===== src/rtl/rv_mem_pkg.sv =====
// Shared data-memory definitions for the load/store unit:
// funct3 codes, response error codes and the access FSM encoding.
package rv_mem_pkg;

   localparam logic [2:0] F3_LB  = 3'b000;
   localparam logic [2:0] F3_LH  = 3'b001;
   localparam logic [2:0] F3_LW  = 3'b010;
   localparam logic [2:0] F3_LBU = 3'b100;
   localparam logic [2:0] F3_LHU = 3'b101;
   localparam logic [2:0] F3_SB  = 3'b000;
   localparam logic [2:0] F3_SH  = 3'b001;
   localparam logic [2:0] F3_SW  = 3'b010;

   typedef enum logic [1:0] {
      ERR_OK       = 2'b00,
      ERR_MISALIGN = 2'b01,
      ERR_RANGE    = 2'b10,
      ERR_SIZE     = 2'b11
   } err_e;

   typedef enum logic [1:0] {
      ST_IDLE   = 2'b00,
      ST_ACCESS = 2'b01,
      ST_RESP   = 2'b10
   } state_e;

endpackage


===== src/rtl/lsu_dmem_port_if.sv =====
// Execute-stage request channel and response channel of the LSU.
// master = requester (execute stage), slave = lsu_dmem_port.
interface lsu_dmem_port_if #(
   parameter int AWIDTH = 32,
   parameter int DWIDTH = 32
);

   logic              req_valid;
   logic              req_ready;
   logic              req_store;
   logic [2:0]        req_funct3;
   logic [AWIDTH-1:0] req_addr;
   logic [DWIDTH-1:0] req_wdata;
   logic              resp_valid;
   logic              resp_ready;
   logic [DWIDTH-1:0] resp_rdata;
   logic [1:0]        resp_err;

   modport master (
      output req_valid, req_store, req_funct3,
      output req_addr, req_wdata, resp_ready,
      input  req_ready, resp_valid, resp_rdata, resp_err
   );

   modport slave (
      input  req_valid, req_store, req_funct3,
      input  req_addr, req_wdata, resp_ready,
      output req_ready, resp_valid, resp_rdata, resp_err
   );

endinterface


===== src/rtl/lsu_access_chk.sv =====
// Combinational legality check of a load/store request:
// size code, natural alignment and containment inside DMEM.
module lsu_access_chk
   import rv_mem_pkg::*;
#(
   parameter int AWIDTH    = 32,
   parameter int MEM_BYTES = 512
) (
   input  logic              store,
   input  logic [2:0]        funct3,
   input  logic [AWIDTH-1:0] addr,
   output err_e              err,
   output logic [2:0]        nbytes
);

   logic              illegal;
   logic              misal;
   logic              oor;
   logic [AWIDTH:0]   end_addr;

   always_comb begin
      nbytes = 3'd0;
      unique case (funct3[1:0])
         2'b00:   nbytes = 3'd1;
         2'b01:   nbytes = 3'd2;
         2'b10:   nbytes = 3'd4;
         default: nbytes = 3'd0;
      endcase

      if (store)
         illegal = funct3[2] | (funct3[1:0] == 2'b11);
      else
         illegal = (funct3 == 3'b011) | (funct3[2:1] == 2'b11);

      misal = ((nbytes == 3'd2) & addr[0])
            | ((nbytes == 3'd4) & (addr[1:0] != 2'b00));

      // One extra bit so the end address cannot wrap past zero
      end_addr = {1'b0, addr} + (AWIDTH+1)'(nbytes);
      oor      = end_addr > (AWIDTH+1)'(MEM_BYTES);

      err = ERR_OK;
      if (illegal)
         err = ERR_SIZE;
      else if (misal)
         err = ERR_MISALIGN;
      else if (oor)
         err = ERR_RANGE;
   end

endmodule


===== src/rtl/lsu_dmem_port.sv =====
// LSU initiator for the byte-addressable DMEM: one request at a time,
// a single-cycle DMEM access and a held response until it is taken.
module lsu_dmem_port
   import rv_mem_pkg::*;
#(
   parameter int AWIDTH    = 32,
   parameter int DWIDTH    = 32,
   parameter int MEM_BYTES = 512
) (
   input  logic              clk,
   input  logic              rst_n,
   lsu_dmem_port_if.slave    lsu,
   output logic [2:0]        dmem_size,
   output logic              dmem_rw,
   output logic [AWIDTH-1:0] dmem_addr,
   output logic [DWIDTH-1:0] dmem_wdata,
   input  logic [DWIDTH-1:0] dmem_rdata
);

   state_e            state_q, state_d;
   logic              store_q, store_d;
   logic [2:0]        funct3_q, funct3_d;
   logic [AWIDTH-1:0] addr_q, addr_d;
   logic [DWIDTH-1:0] wdata_q, wdata_d;
   logic [DWIDTH-1:0] rdata_q, rdata_d;
   err_e              err_q, err_d;

   err_e              chk_err;
   logic [2:0]        chk_nbytes;
   logic [DWIDTH-1:0] wmask;

   lsu_access_chk #(
      .AWIDTH    (AWIDTH),
      .MEM_BYTES (MEM_BYTES)
   ) u_chk (
      .store  (lsu.req_store),
      .funct3 (lsu.req_funct3),
      .addr   (lsu.req_addr),
      .err    (chk_err),
      .nbytes (chk_nbytes)
   );

   // Only the bytes the store actually writes reach DMEM
   always_comb begin
      wmask = '0;
      for (int i = 0; i < DWIDTH / 8; i++)
         wmask[8*i +: 8] = (i < int'(chk_nbytes)) ? 8'hFF : 8'h00;
   end

   always_comb begin
      state_d  = state_q;
      store_d  = store_q;
      funct3_d = funct3_q;
      addr_d   = addr_q;
      wdata_d  = wdata_q;
      rdata_d  = rdata_q;
      err_d    = err_q;
      unique case (state_q)
         ST_IDLE: begin
            if (lsu.req_valid) begin
               store_d = lsu.req_store;
               err_d   = chk_err;
               rdata_d = '0;
               if (chk_err != ERR_OK) begin
                  state_d = ST_RESP;
               end else begin
                  state_d  = ST_ACCESS;
                  funct3_d = lsu.req_funct3;
                  addr_d   = lsu.req_addr;
                  wdata_d  = lsu.req_wdata & wmask;
               end
            end
         end
         ST_ACCESS: begin
            rdata_d = store_q ? '0 : dmem_rdata;
            state_d = ST_RESP;
         end
         ST_RESP: begin
            if (lsu.resp_ready)
               state_d = ST_IDLE;
         end
         default: state_d = ST_IDLE;
      endcase
   end

   always_ff @(posedge clk or negedge rst_n) begin
      if (!rst_n) begin
         state_q  <= ST_IDLE;
         store_q  <= 1'b0;
         funct3_q <= '0;
         addr_q   <= '0;
         wdata_q  <= '0;
         rdata_q  <= '0;
         err_q    <= ERR_OK;
      end else begin
         state_q  <= state_d;
         store_q  <= store_d;
         funct3_q <= funct3_d;
         addr_q   <= addr_d;
         wdata_q  <= wdata_d;
         rdata_q  <= rdata_d;
         err_q    <= err_d;
      end
   end

   assign lsu.req_ready  = (state_q == ST_IDLE);
   assign lsu.resp_valid = (state_q == ST_RESP);
   assign lsu.resp_rdata = rdata_q;
   assign lsu.resp_err   = err_q;

   assign dmem_size  = funct3_q;
   assign dmem_addr  = addr_q;
   assign dmem_wdata = wdata_q;
   assign dmem_rw    = (state_q == ST_ACCESS) & store_q;

endmodule


===== src/flat_wrapper.sv =====
// flat-port wrapper written by rule: the top's interface ports become plain ports
module lsu_dmem_port_flat import rv_mem_pkg::*;
#(
   parameter int AWIDTH    = 32,
   parameter int DWIDTH    = 32,
   parameter int MEM_BYTES = 512
)
  (clk, rst_n, dmem_size, dmem_rw, dmem_addr, dmem_wdata, dmem_rdata, lsu_req_valid, lsu_req_store, lsu_req_funct3, lsu_req_addr, lsu_req_wdata, lsu_resp_ready, lsu_req_ready, lsu_resp_valid, lsu_resp_rdata, lsu_resp_err);
  lsu_dmem_port_if #(.AWIDTH(AWIDTH), .DWIDTH(DWIDTH)) lsu_i ();
  input  logic clk;
  input  logic rst_n;
  output logic [2:0] dmem_size;
  output logic dmem_rw;
  output logic [AWIDTH-1:0] dmem_addr;
  output logic [DWIDTH-1:0] dmem_wdata;
  input  logic [DWIDTH-1:0] dmem_rdata;
  input wire logic [$bits(lsu_i.req_valid)-1:0] lsu_req_valid;
  input wire logic [$bits(lsu_i.req_store)-1:0] lsu_req_store;
  input wire logic [$bits(lsu_i.req_funct3)-1:0] lsu_req_funct3;
  input wire logic [$bits(lsu_i.req_addr)-1:0] lsu_req_addr;
  input wire logic [$bits(lsu_i.req_wdata)-1:0] lsu_req_wdata;
  input wire logic [$bits(lsu_i.resp_ready)-1:0] lsu_resp_ready;
  output wire logic [$bits(lsu_i.req_ready)-1:0] lsu_req_ready;
  output wire logic [$bits(lsu_i.resp_valid)-1:0] lsu_resp_valid;
  output wire logic [$bits(lsu_i.resp_rdata)-1:0] lsu_resp_rdata;
  output wire logic [$bits(lsu_i.resp_err)-1:0] lsu_resp_err;
  assign lsu_i.req_valid = lsu_req_valid;
  assign lsu_i.req_store = lsu_req_store;
  assign lsu_i.req_funct3 = lsu_req_funct3;
  assign lsu_i.req_addr = lsu_req_addr;
  assign lsu_i.req_wdata = lsu_req_wdata;
  assign lsu_i.resp_ready = lsu_resp_ready;
  assign lsu_req_ready = lsu_i.req_ready;
  assign lsu_resp_valid = lsu_i.resp_valid;
  assign lsu_resp_rdata = lsu_i.resp_rdata;
  assign lsu_resp_err = lsu_i.resp_err;
  lsu_dmem_port #(.AWIDTH(AWIDTH), .DWIDTH(DWIDTH), .MEM_BYTES(MEM_BYTES)) u_core (.clk(clk), .rst_n(rst_n), .lsu(lsu_i), .dmem_size(dmem_size), .dmem_rw(dmem_rw), .dmem_addr(dmem_addr), .dmem_wdata(dmem_wdata), .dmem_rdata(dmem_rdata));
endmodule

===== config.mk =====
export PLATFORM = ihp-sg13g2
export DESIGN_NAME = lsu_dmem_port_flat
export DESIGN_NICKNAME = d
export VERILOG_FILES = /design/src/rtl/rv_mem_pkg.sv /design/src/rtl/lsu_dmem_port_if.sv /design/src/rtl/lsu_access_chk.sv /design/src/rtl/lsu_dmem_port.sv /design/src/flat_wrapper.sv
export SDC_FILE = /design/constraint.sdc
export NUM_CORES = 1
export LEC_CHECK = 0
export BUFFER_PORTS_ARGS = -buffer_cell sg13g2_buf_2
export CORE_MARGIN = 22
export CORE_UTILIZATION = 44
export CTS_CLUSTER_DIAMETER = 100
export DETAILED_ROUTE_END_ITERATION = 8
export HOLD_SLACK_MARGIN = 0.05
export PLACE_DENSITY = 0.76
export SLEW_MARGIN = 30
export SYNTH_ARGS = -nofsm -noshare
export SYNTH_HDL_FRONTEND = slang
export SYNTH_SLANG_ARGS = --single-unit

===== constraint.sdc =====
create_clock -name clk -period 1.4 [get_ports clk]
set_clock_uncertainty 0.05 [all_clocks]
set_input_delay 0.14 -clock clk [delete_from_list [all_inputs] [get_ports clk]]
set_output_delay 0.14 -clock clk [all_outputs]
set_load 0.005 [all_outputs]

==> results of run 1 <==
## per-stage QoR
stage / instances / setup slack, ns / TNS (ns) / util / instance area [µm²]
after detailed placement: 647 / -0.264 / -15.75 / 0.582 / 10400
after floorplan: 374 / -0.0932 / -3.99 / - / 8070
after CTS: 747 / 0.0808 / 0 / 0.675 / 12000
final: 748 / 0.100 / 0 / 0.676 / 12100
after global routing: 748 / 0.0368 / 0 / 0.676 / 12100
after global placement: 647 / -0.228 / -13.56 / 0.582 / 10400
## area by class of cell
class | count | area, µm² | share of cell area
Sequential cell | 104 | 5090 | 0.423
Multi-Input combinational cell | 214 | 2480 | 0.206
Inverter | 38 | 209 | 0.0173
Clock buffer | 17 | 392 | 0.0325
Timing Repair Buffer | 367 | 3830 | 0.318
Clock inverter | 8 | 43.5 | 0.00361
## power by group through the flow
stage,clock (W),combinational (W),sequential [W]
after floorplan,0,0.000136,0.00412
after global placement,0,0.000365,0.00411
after detailed placement,0,0.000377,0.00412
after CTS,0.00162,0.000505,0.00407
after global routing,0.00173,0.000558,0.00407
final,0.00159,0.000516,0.00407
## critical path, stage by stage
cell,delay (ns)
buf_2,0.09
buf_1,0.11
nor2b_1,0.11
o21ai_1,0.05
o21ai_1,0.09
nor3_1,0.15
and3_1,0.18
nand3_1,0.10
buf_4,0.11
buf_4,0.09
buf_1,0.14
and2_1,0.11
## worst paths after layout
check / startpoint / end
hold / removal: lsu_resp_ready / u_core.state_q[1]
max in group asynchronous: rst_n / u_core.dmem_wdata[10]
setup / recovery: lsu_req_funct3[1] / u_core.dmem_addr[17]
min in group asynchronous: rst_n / u_core.lsu.resp_rdata[3]
setup reg to reg: u_core.state_q[0] / u_core.dmem_addr[17]
hold reg to reg: u_core.dmem_addr[20] / u_core.dmem_addr[20]
## routing by layer
layer / vias to the layer above / GRT usage
Metal1: 2088 / -
Metal2: 1822 / 0.228
Metal3: 105 / 0.137
Metal4: 2 / 0.00375
Metal5: - / 0
## cells in the final DEF (no fill, tap or decap), drive strengths merged, types with 2 or more instances in the layout
cell type    count
nor3             3
dlygate4sd3     75
and2            59
a22oi           33
nand2            9
nand4            7
nor2             9
inv             46
and3             2
nor4             5
nand3            3
a21o             3
or2              5
nor2b            3
buf            309
dfrbpq         104
xnor2            2
o21ai            9
mux2            47
a21oi            5
nand2b           6
## registers in the layout, summed over array words and instances (netlist names)
name / flops
u_core.dmem_addr: 32
u_core.dmem_wdata: 32
u_core.lsu.resp_rdata: 32
u_core.dmem_size: 3
u_core.lsu.resp_err: 2
u_core.state_q: 2
u_core.store_q: 1
## kinds of logic after synthesis
logic type / Yosys count / share of synthesized area
AND/OR/NAND/NOR: 113 / 0.130
flip-flops: 104 / 0.635
AO/OA/AOI/OAI: 51 / 0.0670
buffers and inverters: 56 / 0.0559
multiplexers: 47 / 0.106
XOR/XNOR: 3 / 0.00543
## timing repair
| item | in CTS | in global routing |
|---|---|---|
| hold endpoints to repair | 76 | 0 |
| hold buffers | 75 | 0 |
| gates resized for setup | 0 | 0 |
| setup buffers | 0 | 1 |
| endpoints found under the setup margin | 0 | 9 |
==> impl_metrics.toml, run 1 <==
[power_and_ir_drop]
irDropWorstVdd_mv = 6.22
seq_power_share = 0.660
finalPower_w = 0.00617
pwr-share-comb = 0.084
p_int_w = 0.00523
swShare = 0.152
power_switching_w = 0.000941
power_density_nw_per_um2 = 512
p_clk_frac = 0.257
leakagePower_nw = 472

[global_routing]
grt_usage = 0.0894
grt_pass1_vias = 4251
antenna_found_initial = 0
overflow = 0
grt_pass1_wl_um = 31200
grt_max_degree = 17

[floorplan]
dieArea_um2 = 32100
core_um2 = 17800
die_h_um = 179
die_w_um = 179
taps = 0
fp-row-count = 35
ioPinCount = 208
start_util = 0.450

[finish]
num_antenna_cells = 0
layout.nets = 846
filler_cell_count = 787
syn2layout_area_growth_pct = 50.2
drive_gt1_frac = 0.325

[timing]
hold_viol = 0
hold_ws_ns = 0.0731
drv_fanout = 1
drv_slew = 0
grt_setup_unrepaired = "false"
relSlewSlack = 0.877
max_clock_freq_mhz = 769
finalSetupViolCount = 0
fin_crit_sh = 0.929
worst_pin_slew_ns = 0.308
fin_crit_ns = 1.30

[yosys]
yosys.cell_count.top_type = "dfrbpq_1"
synth_area_leaders = "dfrbpq_1 (64%), mux2_1 (11%), and2_1 (6.7%)"
ys_warn_count = 1
synth_commonest_cells = "dfrbpq_1 (104), and2_1 (59), mux2_1 (47)"
synth_cells = 374
ys_seq_area_frac = 0.635
synth_area_leader_cell = "dfrbpq_1"
ys_seq_elements = 104
avgSynthCellArea_um2 = 21.5
synthFlopType = "dfrbpq_1"
synth.top_cell.area_share = 0.635
netlist_area_um2 = 8020
ys_types = 30
syn-num-nets = 478

[setup_path]
arrival_ns = 1.47
rrSetupSlack_ns = 0.15
worstPathMaxFanout = 8
r2r_cells = 7
cp.required_ns = 1.57
cp-end-kind = "register"
startpoint_type = "input pin"
critPathKind = "in -> reg"

[clock_tree]
clock-sinks = 104
cts_max_level = 4
insertion_delay_ns = 0.33
cts_tree = "built"
cts.clk_slew.worst_paths_ns = 0.04
root_buffer = "buf_4"
numCtsBuffers = 17
cts_buffer_depth = 2

[route]
dr_wl_metal4_um = 618
wire_per_inst_um = 28.8
num_vias = 4017
wl_metal2_um = 11500
routed.top_layer = "Metal5"
post-route-drc-count = 0
wl_um = 21500
drtIter0Drc = 222
wl_metal3_um = 9350
viasPerCell = 5.37
antenna_left = 0
firstDrtPassIters = 4

[placed_design]
place_congestion = 0.574
dpl.hpwl_um = 16100
io_buffers = 207

[hold_path]
min_path_type = "in -> reg"
worstHoldPathCells = 4

[flow_run]
cap_viol_max_count = 0

[status]
failed_checks = "max-fanout violations"
outcome = "finished, violations left"
Note: power is estimated with default switching activity, not from simulation.
==> run 2: changes to the inputs <==
Settings changed: CORE_UTILIZATION 44 to 45, CTS_BUF_LIST set to sg13g2_buf_2, PLACE_DENSITY 0.76 to 0.78, SKIP_LAST_GASP set to 1.
==> run 2 against run 1 <==
The run still ends with max-fanout violations unresolved. Hold slack gained 0.096 ns. Global-route usage increased by 0.45 points. Via count increased by 1.1%. Sequential power down 1%. Largest cell class unchanged. Clock-buffer cell count unchanged.
==> impl_metrics.toml, run 2 (synthesis results as in run 1) <==
[status]
outcome = "finished, violations left"
failed_checks = "max-fanout violations"

[hold_path]
worstHoldPathCells = 5
min_to = "u_core.state_q[0]"
hp-start = "lsu_req_addr[31]"
min_path_type = "in -> reg"

[clock_tree]
insertion_delay_ns = 0.34
cts.clk_slew.worst_paths_ns = 0.09
clock-sinks = 104
numCtsBuffers = 17
cts_buffer_depth = 2
cts_tree = "built"
root_buffer = "buf_2"
cts_max_level = 4
cts_post_setup_buffers_inserted = 0

[timing]
worst_pin_slew_ns = 0.316
grt_setup_unrepaired = "true"
hold_ws_ns = 0.169
fin_crit_ns = 1.35
max_clock_freq_mhz = 739
relSlewSlack = 0.874
drv_slew = 0
hold_viol = 0
drv_fanout = 1
finalWorstSetupSlack_ns = 0.0466
finalSetupViolCount = 0
fin_crit_sh = 0.967
tns_ns = 0

[placed_design]
dpl.hpwl_um = 16600
place_congestion = 0.599
placed_area_um2 = 10500
io_buffers = 207
dp_worst_setup_slack_ns = -0.274
dpl.cell_count = 649

[floorplan]
core_um2 = 17700
taps = 0
die_w_um = 178
fp-row-count = 35
die_h_um = 178
dieArea_um2 = 31500
ioPinCount = 208
start_util = 0.454

[route]
antenna_left = 0
firstDrtPassIters = 4
wire_per_inst_um = 29.4
num_vias = 4060
drtIter0Drc = 213
viasPerCell = 5.38
post-route-drc-count = 0
wl_um = 22100

[setup_path]
arrival_ns = 1.51
r2r_cells = 7
cp-end-kind = "register"
cp_common_cell = "nand3_1"
worst-path-buf-inv = 4
reg2reg_from = "u_core.state_q[0]"
cp.required_ns = 1.56
timing.rr.end = "u_core.dmem_wdata[14]"
path_cells = "buf_2, o21ai_1, and2_1, nor4_2, nand3_1, a221oi_1, nand3_1, buf_4, buf_16, buf_1, mux2_1"
crit_family = "simple AND/OR/NAND/NOR gates"
slowest_stage = "nor4_2"
critPathKind = "in -> reg"
cpPeakStageDelay_ns = 0.19
worstPathMaxFanout = 8
startpoint_type = "input pin"
rrSetupSlack_ns = 0.09

[power_and_ir_drop]
leakagePower_nw = 467
irDropWorstVdd_mv = 9.30
power_density_nw_per_um2 = 452

[finish]
final_common_cell = "buf_2"
seq_area_um2 = 5090
layout_common_cells = "buf_2 (236), dfrbpq_1 (104), dlygate4sd3_1 (80)"
design_area_um2 = 12000
layout.nets = 852
syn2layout_area_growth_pct = 49.5
final_cells = 754
multi_input_area_um2 = 2490
drive_gt1_frac = 0.334
filler_cell_count = 748
num_antenna_cells = 0

[global_routing]
antenna_found_initial = 0
grt_pass1_wl_um = 32600
grt_pass1_vias = 4373
grt_usage = 0.0939
grt_max_degree = 17
overflow = 0

[flow_run]
cap_viol_max_count = 0
[run 2: cell types whose count changed in the layout (fill, tap and decap cells not counted), sizes merged]
cell | previous run | this run
buf | 309 | 310
dlygate4sd3 | 75 | 80
[run 2: stage by stage]
step,total power (W),util
6_report,0.00542,0.679
2_1_floorplan,0.00425,-
3_5_place_dp,0.00450,0.594
5_1_grt,0.00558,0.679
4_1_cts,0.00542,0.678
3_3_place_gp,0.00448,0.594
[run 2: cell type report]
class | instances | area share
Clock buffer | 17 | 0.0129
Clock inverter | 8 | 0.00363
Inverter | 38 | 0.0174
Multi-Input combinational cell | 214 | 0.207
Sequential cell | 104 | 0.425
Timing Repair Buffer | 373 | 0.334
[run 2: worst register-to-register path, delay by kind of cell (launching register included)]
family                 cells  stage delay [ns]
buffers and inverters      3             0.32
and+or+nand+nor            3             0.42
DFF                        1             0.24
muxes                      1             0.16
[run 2: what timing repair did]
action	in CTS	in global routing
hold buffers	79	1
gates resized for setup	0	2
endpoints found under the setup margin	0	11
hold endpoints to repair	79	1
[run 2: power by group]
part / internal (W) / switching, W
sequential: 0.00401 / 0.0000141
clock: 0.000256 / 0.000612
combinational: 0.000306 / 0.000226
total: 0.00457 / 0.000852
[run 2: worst max path at each step]
stage	from	endpoint	slack, ns	depth (start not counted)
CTS	u_core.state_q[0]	u_core.dmem_wdata[14]	0.08	7
floorplan	lsu_req_funct3[0]	u_core.dmem_wdata[23]	-0.09	11
finish	lsu_req_funct3[0]	u_core.dmem_wdata[14]	0.05	11
global route	lsu_req_funct3[0]	u_core.dmem_wdata[14]	-0.02	11
detailed placement	lsu_req_funct3[0]	u_core.dmem_addr[20]	-0.27	11
global placement	lsu_req_funct3[0]	u_core.dmem_addr[17]	-0.20	13
[run 2: metal layers]
layer / track usage / vias up / wire length, µm
Metal1: - / 2102 / -
Metal2: 0.247 / 1848 / 12100
Metal3: 0.140 / 110 / 9540
Metal4: 0.00175 / 0 / 540
Metal5: 0 / - / 0
==> run 3: changes to the inputs <==
Settings changed: BUFFER_PORTS_ARGS -buffer_cell sg13g2_buf_2 to unset, CORE_UTILIZATION 45 to 64, DONT_BUFFER_PORTS set to 1, PLACE_DENSITY 0.78 to 0.83.
Clock period 1.4 ns to 1.6 ns, I/O delays scaled along.
==> run 3 against run 2 <==
Routed wire length fell by 8.7%. Non-clock buffer count fell by 255. Design area fell by 19%. Global-route usage rose by 1.6 points. Core utilization rose by 11 points. Critical endpoint is now u_core.lsu.resp_err[1]. Highest routed layer unchanged. Sequential power fell by 12%. The run ends with negative hold slack, max-fanout violations unresolved.
==> impl_metrics.toml, run 3 (synthesis results as in run 1) <==
[timing]
fin_crit_ns = 1.54
fin_crit_sh = 0.964
max_clock_freq_mhz = 648
hold_viol = 104
finalSetupViolCount = 0
relSlewSlack = 0.875
drv_fanout = 1
hold_ws_ns = -0.147
grt_setup_unrepaired = "false"
finalWorstSetupSlack_ns = 0.0574
worst_pin_slew_ns = 0.313
drv_slew = 0

[setup_path]
slowest_stage = "dlygate4sd3_1"
cp.required_ns = 1.80
cp-end-kind = "register"
arrival_ns = 1.74
cp_common_cell = "dlygate4sd3_1"
startpoint_type = "input pin"
worstPathMaxFanout = 5
path_cells = "dlygate4sd3_1, o21ai_1, dlygate4sd3_1, a221oi_1, dlygate4sd3_1, buf_1, nand2_1, a21o_1"
critPathKind = "in -> reg"
cpPeakStageDelay_ns = 0.42
rrSetupSlack_ns = 0.19

[placed_design]
place_congestion = 0.592
placed_area_um2 = 8030
dp_worst_setup_slack_ns = -0.0999
io_buffers = 0
dpl.hpwl_um = 13100

[route]
wl_metal3_um = 9110
wire_per_inst_um = 40.5
wl_um = 20200
viasPerCell = 6.88
wl_metal2_um = 10100
firstDrtPassIters = 4
antenna_left = 0
num_vias = 3434
dr_wl_metal4_um = 1030
drtIter0Drc = 263
post-route-drc-count = 0

[status]
failed_checks = "negative hold slack, max-fanout violations"
outcome = "finished, violations left"

[floorplan]
core_um2 = 12300
dieArea_um2 = 24300
fp-row-count = 29
die_w_um = 156
die_h_um = 156
start_util = 0.654
ioPinCount = 208
taps = 0

[global_routing]
grt_usage = 0.110
antenna_found_initial = 0
grt_pass1_vias = 3368
overflow = 0
grt_pass1_wl_um = 28300
grt_max_degree = 105

[finish]
design_area_um2 = 9670
drive_gt1_frac = 0.0541
layout.nets = 597
final_common_cell = "dfrbpq_1"
num_antenna_cells = 0
syn2layout_area_growth_pct = 20.5
layout_common_cells = "dfrbpq_1 (104), dlygate4sd3_1 (88), and2_1 (59)"
final_core_util = 0.789

[clock_tree]
cts.clk_slew.worst_paths_ns = 0.09
numCtsBuffers = 17
insertion_delay_ns = 0.35
cts_tree = "built"
cts_buffer_depth = 2
root_buffer = "buf_2"
clock-sinks = 104
cts_post_setup_buffers_inserted = 0
cts_max_level = 4

[power_and_ir_drop]
leakagePower_nw = 250
irDropWorstVdd_mv = 6.97
power_density_nw_per_um2 = 476
finalPower_w = 0.00460

[hold_path]
min_path_type = "in -> async"

[flow_run]
cap_viol_max_count = 0
[run 3: worst paths after layout]
check,start,to,cells past startpoint
max in group asynchronous,rst_n,u_core.dmem_addr[26],0
setup reg to reg,u_core.state_q[0],u_core.lsu.resp_rdata[24],6
hold / removal,rst_n,u_core.dmem_wdata[2],0
setup / recovery,lsu_req_addr[26],u_core.lsu.resp_err[1],8
hold reg to reg,u_core.dmem_addr[20],u_core.dmem_addr[20],1
min in group clk,lsu_req_funct3[0],u_core.dmem_wdata[21],4
[run 3: per-layer routing]
layer	global-route usage	up-vias	part of all wire
Metal3	0.168	164	0.45
Metal1	-	1591	-
Metal4	0.00707	0	0.051
Metal5	0	-	0
Metal2	0.278	1679	0.50
[run 3: stage by stage]
stage	hold slack, ns	setup TNS (ns)	std cells
floorplan	0.207	0	374
global placement	0.228	-0.947	386
detailed placement	0.231	-1.56	386
CTS	-0.101	0	492
global route	-0.175	0	499
finish	-0.147	0	499
[run 3: final cells by class]
type                    instances  area, µm²
clock inverters                 8       43.5
multi-input cells             214       2480
repair buffers                118       1690
inverters                      38        207
fillers                       395       2590
clock buffers                  17        154
flip-flops and latches        104       5090
[run 3: report_power, final]
group,switching [W],internal [W]
registers,0.0000195,0.00351
logic,0.000110,0.000187
clock network,0.000551,0.000224
total,0.000681,0.00392
[run 3: timing repair]
item | 4_1_cts | 5_1_grt
endpoints found under the setup margin | 0 | 13
gates resized for setup | 0 | 2
endpoints found under the hold margin | 185 | 106
hold buffers | 81 | 7
[run 3: critical path: cells and delay by family]
family | cells | cell delay [ns]
AOI/OAI and AO/OA | 3 | 0.27
and+or+nand+nor | 1 | 0.06
buffers and inverters | 4 | 1.25
